$ cat src/rtl/mul_rr_scheduler.sv
`default_nettype none
// ============================================================================
// Module      : mul_rr_scheduler
// Description : Round-robin scheduler that shares one combinational
//               multiplier among NREQ requesters. Registers the winning
//               operands toward the multiplier, captures the product one
//               cycle later and returns it with the requester index over a
//               valid/ready response channel.
// Revision    : 1.0 - initial release
// ============================================================================
module mul_rr_scheduler #(
    parameter  int NREQ  = 4,
    parameter  int WIDTH = 4,
    localparam int IDW   = $clog2(NREQ)
) (
    input  logic                    clk,
    input  logic                    rst_n,
    input  logic [NREQ-1:0]         req_valid,
    input  logic [NREQ*WIDTH-1:0]   req_a,
    input  logic [NREQ*WIDTH-1:0]   req_b,
    output logic [NREQ-1:0]         req_ready,
    output logic [WIDTH-1:0]        mul_a,
    output logic [WIDTH-1:0]        mul_b,
    input  logic [2*WIDTH-1:0]      mul_p,
    output logic                    rsp_valid,
    input  logic                    rsp_ready,
    output logic [IDW-1:0]          rsp_id,
    output logic [2*WIDTH-1:0]      rsp_p,
    output logic                    busy
);

    localparam logic [1:0] S_IDLE = 2'd0;
    localparam logic [1:0] S_CALC = 2'd1;
    localparam logic [1:0] S_RESP = 2'd2;

    localparam logic [IDW-1:0] C_LAST_IDX = IDW'(NREQ - 1);

    logic [1:0]           r_state;
    logic [IDW-1:0]       r_rr_ptr;
    logic [WIDTH-1:0]     r_mul_a;
    logic [WIDTH-1:0]     r_mul_b;
    logic                 r_rsp_valid;
    logic [IDW-1:0]       r_rsp_id;
    logic [2*WIDTH-1:0]   r_rsp_p;

    logic [IDW-1:0]       w_cand [NREQ];
    logic                 w_found;
    logic [IDW-1:0]       w_winner;
    logic [IDW-1:0]       w_next_ptr;
    logic [NREQ-1:0]      w_ready;

    // Candidate requester indices in priority order, starting at the pointer.
    always_comb begin
        for (int k = 0; k < NREQ; k++) begin
            w_cand[k] = IDW'((int'(r_rr_ptr) + k) % NREQ);
        end
    end

    // First valid candidate wins; earlier candidates have higher priority.
    always_comb begin
        w_found  = 1'b0;
        w_winner = '0;
        for (int k = 0; k < NREQ; k++) begin
            if (!w_found && req_valid[w_cand[k]]) begin
                w_found  = 1'b1;
                w_winner = w_cand[k];
            end
        end
    end

    assign w_next_ptr = (w_winner == C_LAST_IDX) ? '0 : w_winner + 1'b1;

    // One-hot grant, only offered in IDLE and never while reset is asserted.
    always_comb begin
        w_ready = '0;
        if (rst_n && (r_state == S_IDLE) && w_found) begin
            w_ready[w_winner] = 1'b1;
        end
    end

    // Control FSM: accept in IDLE, capture product in CALC, hold response in RESP.
    always_ff @(posedge clk) begin
        if (!rst_n) begin
            r_state     <= S_IDLE;
            r_rr_ptr    <= '0;
            r_mul_a     <= '0;
            r_mul_b     <= '0;
            r_rsp_valid <= 1'b0;
            r_rsp_id    <= '0;
            r_rsp_p     <= '0;
        end else begin
            case (r_state)
                S_IDLE: begin
                    if (w_found) begin
                        r_mul_a  <= req_a[w_winner*WIDTH +: WIDTH];
                        r_mul_b  <= req_b[w_winner*WIDTH +: WIDTH];
                        r_rsp_id <= w_winner;
                        r_rr_ptr <= w_next_ptr;
                        r_state  <= S_CALC;
                    end
                end
                S_CALC: begin
                    r_rsp_p     <= mul_p;
                    r_rsp_valid <= 1'b1;
                    r_state     <= S_RESP;
                end
                S_RESP: begin
                    if (rsp_ready) begin
                        r_rsp_valid <= 1'b0;
                        r_state     <= S_IDLE;
                    end
                end
                default: begin
                    r_rsp_valid <= 1'b0;
                    r_state     <= S_IDLE;
                end
            endcase
        end
    end

    assign req_ready = w_ready;
    assign mul_a     = r_mul_a;
    assign mul_b     = r_mul_b;
    assign rsp_valid = r_rsp_valid;
    assign rsp_id    = r_rsp_id;
    assign rsp_p     = r_rsp_p;
    assign busy      = (r_state != S_IDLE);

endmodule
`default_nettype wire

$ cat config.mk
export PLATFORM = ihp-sg13g2
export DESIGN_NAME = mul_rr_scheduler
export DESIGN_NICKNAME = d
export VERILOG_FILES = /design/src/rtl/mul_rr_scheduler.sv
export SDC_FILE = /design/constraint.sdc
export NUM_CORES = 1
export LEC_CHECK = 0
export ABC_CLOCK_PERIOD_IN_PS = 2100
export BUFFER_PORTS_ARGS = -buffer_cell sg13g2_buf_4
export CELL_PAD_IN_SITES_DETAIL_PLACEMENT = 0
export CELL_PAD_IN_SITES_GLOBAL_PLACEMENT = 2
export CORE_MARGIN = 22
export CORE_UTILIZATION = 31
export DETAILED_ROUTE_END_ITERATION = 8
export PLACE_DENSITY_LB_ADDON = 0.1
export SLEW_MARGIN = 10
export SYNTH_ARGS = -nofsm -noshare
export SYNTH_HDL_FRONTEND = slang
export SYNTH_SLANG_ARGS = --single-unit
$ cat constraint.sdc
create_clock -name clk -period 2.1 [get_ports clk]
set_clock_uncertainty 0.2 [all_clocks]
set_input_delay 0 -clock clk [delete_from_list [all_inputs] [get_ports clk]]
set_output_delay 0 -clock clk [all_outputs]
set_load 0.02 [all_outputs]
# Word level (Yosys, flattened, before mapping)
# Index checks and enable logic that the tools add are counted.
[word_totals] reg_bits=23 ramBits=0 latch_bits=0 romBits=0 input_bits=47 output_inout_bits=24 memories=0
[classes] div_mod_pow=0 shifts=2 n_mux=25 n_addsub=4 n_reduce_logical=14 n_lt_le_gt_ge=6 n_bitwise=1 n_eq_ne=5 multipliers=0
[ops] cell="$shiftx A16 B5 Y4" n=2
[ops] cell="$lt A2 B3 Y1 const B" n=5
[ops] cell="$mux W2" n=7
[ops] cell="$mux W1" n=10
[ops] cell="$bmux W1 S2" n=4
[ops] cell="$logic_and A1 B1 Y1" n=6
[ops] cell="$pmux W2 S3" n=1
[ops] cell="$reduce_and A2 Y1" n=3
[ops] cell="$add A2 B1 Y2 const B" n=2
[ops] cell="$add A2 B2 Y2 const B" n=2
[ops] cell="$eq A2 B2 Y1 const B" n=2
[ops] cell="$mux W4" n=1
[ops] cell="$ne A2 B2 Y1 const B" n=2
[ops] cell="$logic_not A1 Y1" n=3
[ops] cell="$pmux W1 S3" n=1
[ops] cell="$demux W1 S2" n=1
[ops] cell="$eq A2 B1 Y1 const B" n=1
[ops] cell="$ge A2 B1 Y1 const B" n=1
[ops] cell="$logic_not A2 Y1" n=1
[ops] cell="$reduce_bool A2 Y1" n=1
[ops] cell="$not A1 Y1" n=1

# Logic depth before layout (Yosys ltp)
[depth] ltp_word=17 mapped_depth=8 depth_no_buf=7

# Worst setup path before layout
# No wires, ideal clock.
[synth_path] path_kind="reg-to-reg" from="reg r_state[0]" to="reg r_mul_a[0] (netlist: mul_a[0])" t_required_ps=1784 period_less_slack_ps=1392 path_slack_ps=708 path_stages_with_launch=9 n_path_buf=1 arrival_time_ps=1076 cell_sequence="dfrbpq_1 > or2_1 > nor2_2 > nand2_2 > inv_2 > nand4_1 > buf_4 > a21oi_1 > or3_1"
[synth_via] elab_chain_len=2
[synth_lines] item="start, declared" line="38" rtl="logic [1:0] r_state;"
[synth_lines] item="start signal, assigned" line="84" rtl="r_state <= S_IDLE;"
[synth_lines] item="start signal, assigned" line="99" rtl="r_state <= S_CALC;"
[synth_lines] item="start signal, assigned" line="105" rtl="r_state <= S_RESP;"
[synth_lines] item="$logic_not A2 Y1" line="92" rtl="case (r_state)"
[synth_lines] item="$reduce_and A2 Y1 (no line)"
[synth_lines] item="end signal, assigned" line="95" rtl="r_mul_a <= req_a[w_winner*WIDTH +: WIDTH];"
[synth_lines] item="end, declared" line="40" rtl="logic [WIDTH-1:0] r_mul_a;"
# Every way passes these cells.
# A chain may end at the register's enable or synchronous reset.

# Worst setup path in the final report
[layout_path] from="in req_valid[3]" to="reg r_mul_b[3] (netlist: mul_b[3])"
[layout_via] elab_chain_len=13
[layout_lines] item="start, declared" line="18" rtl="input logic [NREQ-1:0] req_valid,"
[layout_lines] item="$bmux W1 S2" line="64" rtl="if (!w_found && req_valid[w_cand[k]]) begin"
[layout_lines] item="$mux W1 (not written as such)" line="64"
[layout_lines] item="$mux W1" line="64"
[layout_lines] item="$logic_not A1 Y1" line="64"
[layout_lines] item="$logic_and A1 B1 Y1" line="64"
[layout_lines] item="$mux W1" line="64"
[layout_lines] item="$logic_not A1 Y1" line="64"
[layout_lines] item="$logic_and A1 B1 Y1" line="64"
[layout_lines] item="$mux W1" line="64"
[layout_lines] item="$logic_not A1 Y1" line="64"
[layout_lines] item="$logic_and A1 B1 Y1" line="64"
[layout_lines] item="$mux W2 or $mux W1 (tied branches)" line="64"
[layout_lines] item="$shiftx A16 B5 Y4 or $reduce_and A2 Y1 (tied branches)"
[layout_lines] item="end signal, assigned" line="96" rtl="r_mul_b <= req_b[w_winner*WIDTH +: WIDTH];"
[layout_lines] item="end, declared" line="41" rtl="logic [WIDTH-1:0] r_mul_b;"
# Several ways; a longest one is shown, not always the timed one. The select of a mux whose other input is x is not followed.

==> results.sh <==
export IMPL_first_iter_violations=69
export IMPL_dr_total_vias=1692
export IMPL_crit_slowest_cell="dlygate4sd3_1"
export IMPL_port_buffers=70
export IMPL_overflow=0
export IMPL_ant_nets=0
export IMPL_path_clk_slew_ns=0.05
export IMPL_finalSetupViolCount=0
export IMPL_hold_ws_ns=0.109
export IMPL_ys_seq_elements=23
export IMPL_period_needed_ns=2.01
export IMPL_syn_to_final_growth_pct=81.6
export IMPL_critPathMaxStageDelay_ns=0.44
export IMPL_cts_root_buf="buf_4"
export IMPL_dp_cells=274
export IMPL_well_tap_count=0
export IMPL_die_area_um2=18400
export IMPL_hold_viol=0
export IMPL_htree_levels=2
export IMPL_endpoint_kind="register"
export IMPL_cp_top_family="buffers and inverters"
export IMPL_metal4_usage_pct=0
export IMPL_grt_pass1_vias=1887
export IMPL_period_share_pct=95.6
export IMPL_use_metal3_pct=9.48
export IMPL_seq_area_frac_synth_pct=43.3
export IMPL_cts_tree="done"
export IMPL_firstDrtPassIters=4
export IMPL_instances_no_fill=333
export IMPL_top_usage_layer="Metal2"
export IMPL_slew_headroom_pct=86.5
export IMPL_fp_dieH_um=136
export IMPL_cts_sinks=23
export IMPL_status="complete, no violations"
export IMPL_crit_required_ns=1.99
export IMPL_start_util_pct=31.4
export IMPL_drv_fanout=0
export IMPL_syn_area_um2=2600
export IMPL_wl_metal4_um=109
export IMPL_worstSetupPathType="input port to register"
export IMPL_path_max_fanout=4
export IMPL_place_hpwl_mm=6.01
export IMPL_crit_arrival_ns=1.89
export IMPL_drc_errors=0
export IMPL_finalMaxSlewViolations=0
export IMPL_layout_drive_gt1_share_pct=24.6
export IMPL_via_per_inst=5.08
export IMPL_wl_metal3_mm=3.46
export IMPL_fillers=494
export IMPL_gp_congestion=0.523
export IMPL_ios=71
export IMPL_tightestPinTransition_ns=0.338
export IMPL_syn_instance_count=175
export IMPL_yosysUniqueCellTypes=25
export IMPL_syn_avg_cell_area_um2=14.9
export IMPL_cellPowerDensity_nw_per_um2=279
export IMPL_worstSkewPairLatency_ns=0.20
export IMPL_worstSetupStartpointType="input port"
export IMPL_fin_nets=381
export IMPL_dp_slack_ns=0.431
export IMPL_p_leak_uw=0.258
export IMPL_hp_class="register to register"
export IMPL_wire_per_inst_um=23.1
export IMPL_cp_common_cell="dlygate4sd3_1"
export IMPL_path_cells="dlygate4sd3_1 > buf_4 > nor4_1 > dlygate4sd3_1 > nor2_2 > nand2_2 > inv_2 > nand4_1 > buf_2 > a21oi_1 > dlygate4sd3_1 > or3_1"
export IMPL_wirelength_mm=7.70
export IMPL_wl_metal2_mm=4.13
export IMPL_grt_pass1_wl_mm=11.8
export IMPL_ir_drop_uv=1990
export IMPL_clockBufferDepth=2
export IMPL_diodes=0
export IMPL_use_metal2_pct=14.9
export IMPL_rows=24
export IMPL_fin_ws_ns=0.0928
export IMPL_ys_warn_count=1
export IMPL_cts_buffers_inserted=5
export IMPL_grt_max_degree=9
export IMPL_globalRouteTotalUtil_pct=5.92
export IMPL_core_area_um2=8270
export IMPL_drv_cap=0
export IMPL_worst_path_buf_inv=6
export IMPL_finalSetupTns_ns=0
export IMPL_antenna_found_initial=0
export IMPL_die_x_um=136
export IMPL_power_uw=1320
export IMPL_fmax_mhz=498
path summary, 6_finish.rpt:
check,start,end,slack [ns],cells past startpoint
worst min register to register,rsp_p[1],rsp_p[1],0.11,2
worst max-delay path,req_valid[3],mul_b[3],0.09,12
worst min-delay path,rsp_p[1],rsp_p[1],0.11,2
worst max register to register,r_rr_ptr[1],mul_b[1],0.18,9
routing by layer:
layer   share of wire, %  vias to the layer above
Metal5                 0                        -
Metal4               1.4                        0
Metal1                 -                      930
Metal3                45                       27
Metal2                54                      735
power breakdown:
part	switching, µW	internal (µW)
registers	23.4	668
logic	193	241
clock network	101	89.4
total	317	999
layout by cell type (no fill, tap or decap), types with 3 or more instances in the layout:
master and instances:
dfrbpq_1 23, or2_1 3, and2_1 8, o21ai_1 24
buf_1 21, inv_1 5, tiehi 23, nand3b_1 16
nand2_1 10, a21oi_1 21, nor3_1 4, nor2_1 7
a221oi_1 9, dlygate4sd3_1 48, nor2b_1 7, or3_1 8
nand2b_1 10, buf_2 3, buf_4 75
sequential cells by signal, summed over array words and instances, names as in the netlist:
register,count
mul_a,4
r_rr_ptr,2
rsp_id,2
r_state,2
rsp_p,8
rsp_valid,1
mul_b,4
area by class of cell:
| type | instances | area, µm² | area share, % |
|---|---|---|---|
| clock buffers | 5 | 72.6 | 1.54 |
| tie cells | 23 | 167 | 3.53 |
| repair buffers | 142 | 1980 | 41.9 |
| flip-flops and latches | 23 | 1130 | 23.9 |
| multi-input cells | 134 | 1340 | 28.4 |
| inverters | 5 | 29.0 | 0.615 |
| clock inverters | 1 | 5.44 | 0.115 |
cells in the mapped netlist:
master / n / area share [%]
a21oi_1: 21 / 7.3
a21oi_2: 1 / 0.56
a221oi_1: 9 / 5.0
and2_1: 8 / 2.8
and3_1: 1 / 0.49
buf_1: 11 / 3.1
buf_4: 1 / 0.56
dfrbpq_1: 23 / 43
inv_1: 4 / 0.84
inv_2: 1 / 0.28
nand2_1: 10 / 2.8
nand2_2: 1 / 0.42
nand2b_1: 10 / 3.5
nand3b_1: 16 / 7.8
nand4_1: 1 / 0.42
nor2_1: 7 / 2.0
nor2_2: 1 / 0.42
nor2b_1: 7 / 2.4
nor3_1: 4 / 1.4
nor4_1: 1 / 0.42
o21ai_1: 24 / 8.4
or2_1: 3 / 1.0
or3_1: 8 / 3.9
tiehi: 1 / 0.28
xnor2_1: 1 / 0.56
per-stage QoR:
| step | instance area [µm²] | util, % |
|---|---|---|
| 2_1_floorplan | 2760 | - |
| 3_3_place_gp | 3820 | 46.2 |
| 3_5_place_dp | 3820 | 46.2 |
| 4_1_cts | 4680 | 56.6 |
| 5_1_grt | 4720 | 57.1 |
| 6_report | 4720 | 57.1 |
cell families after synthesis:
| family | share of synthesized area (%) |
|---|---|
| AOI/OAI and AO/OA | 21.3 |
| xor gates and xnor gates | 0.558 |
| buffers and inverters | 4.75 |
| DFF | 43.3 |
| other | 0.279 |
| and+or+nand+nor | 29.8 |
worst register-to-register path, stage by stage (launching register included):
cell and delay (ns):
dfrbpq_1 0.25, nand2_1 0.08, a221oi_1 0.16, buf_2 0.14, buf_1 0.10, buf_1 0.16, o21ai_1 0.08, a221oi_1 0.16
dlygate4sd3_1 0.42, or3_1 0.08
timing repair:
item | in CTS | in global routing
hold buffers | 48 | 0
setup buffers | 0 | 5
setup endpoints to repair | 0 | 8
gates resized for setup | 0 | 1
endpoints found under the hold margin | 22 | 0
No activity file was read; power rests on OpenSTA's default activity.
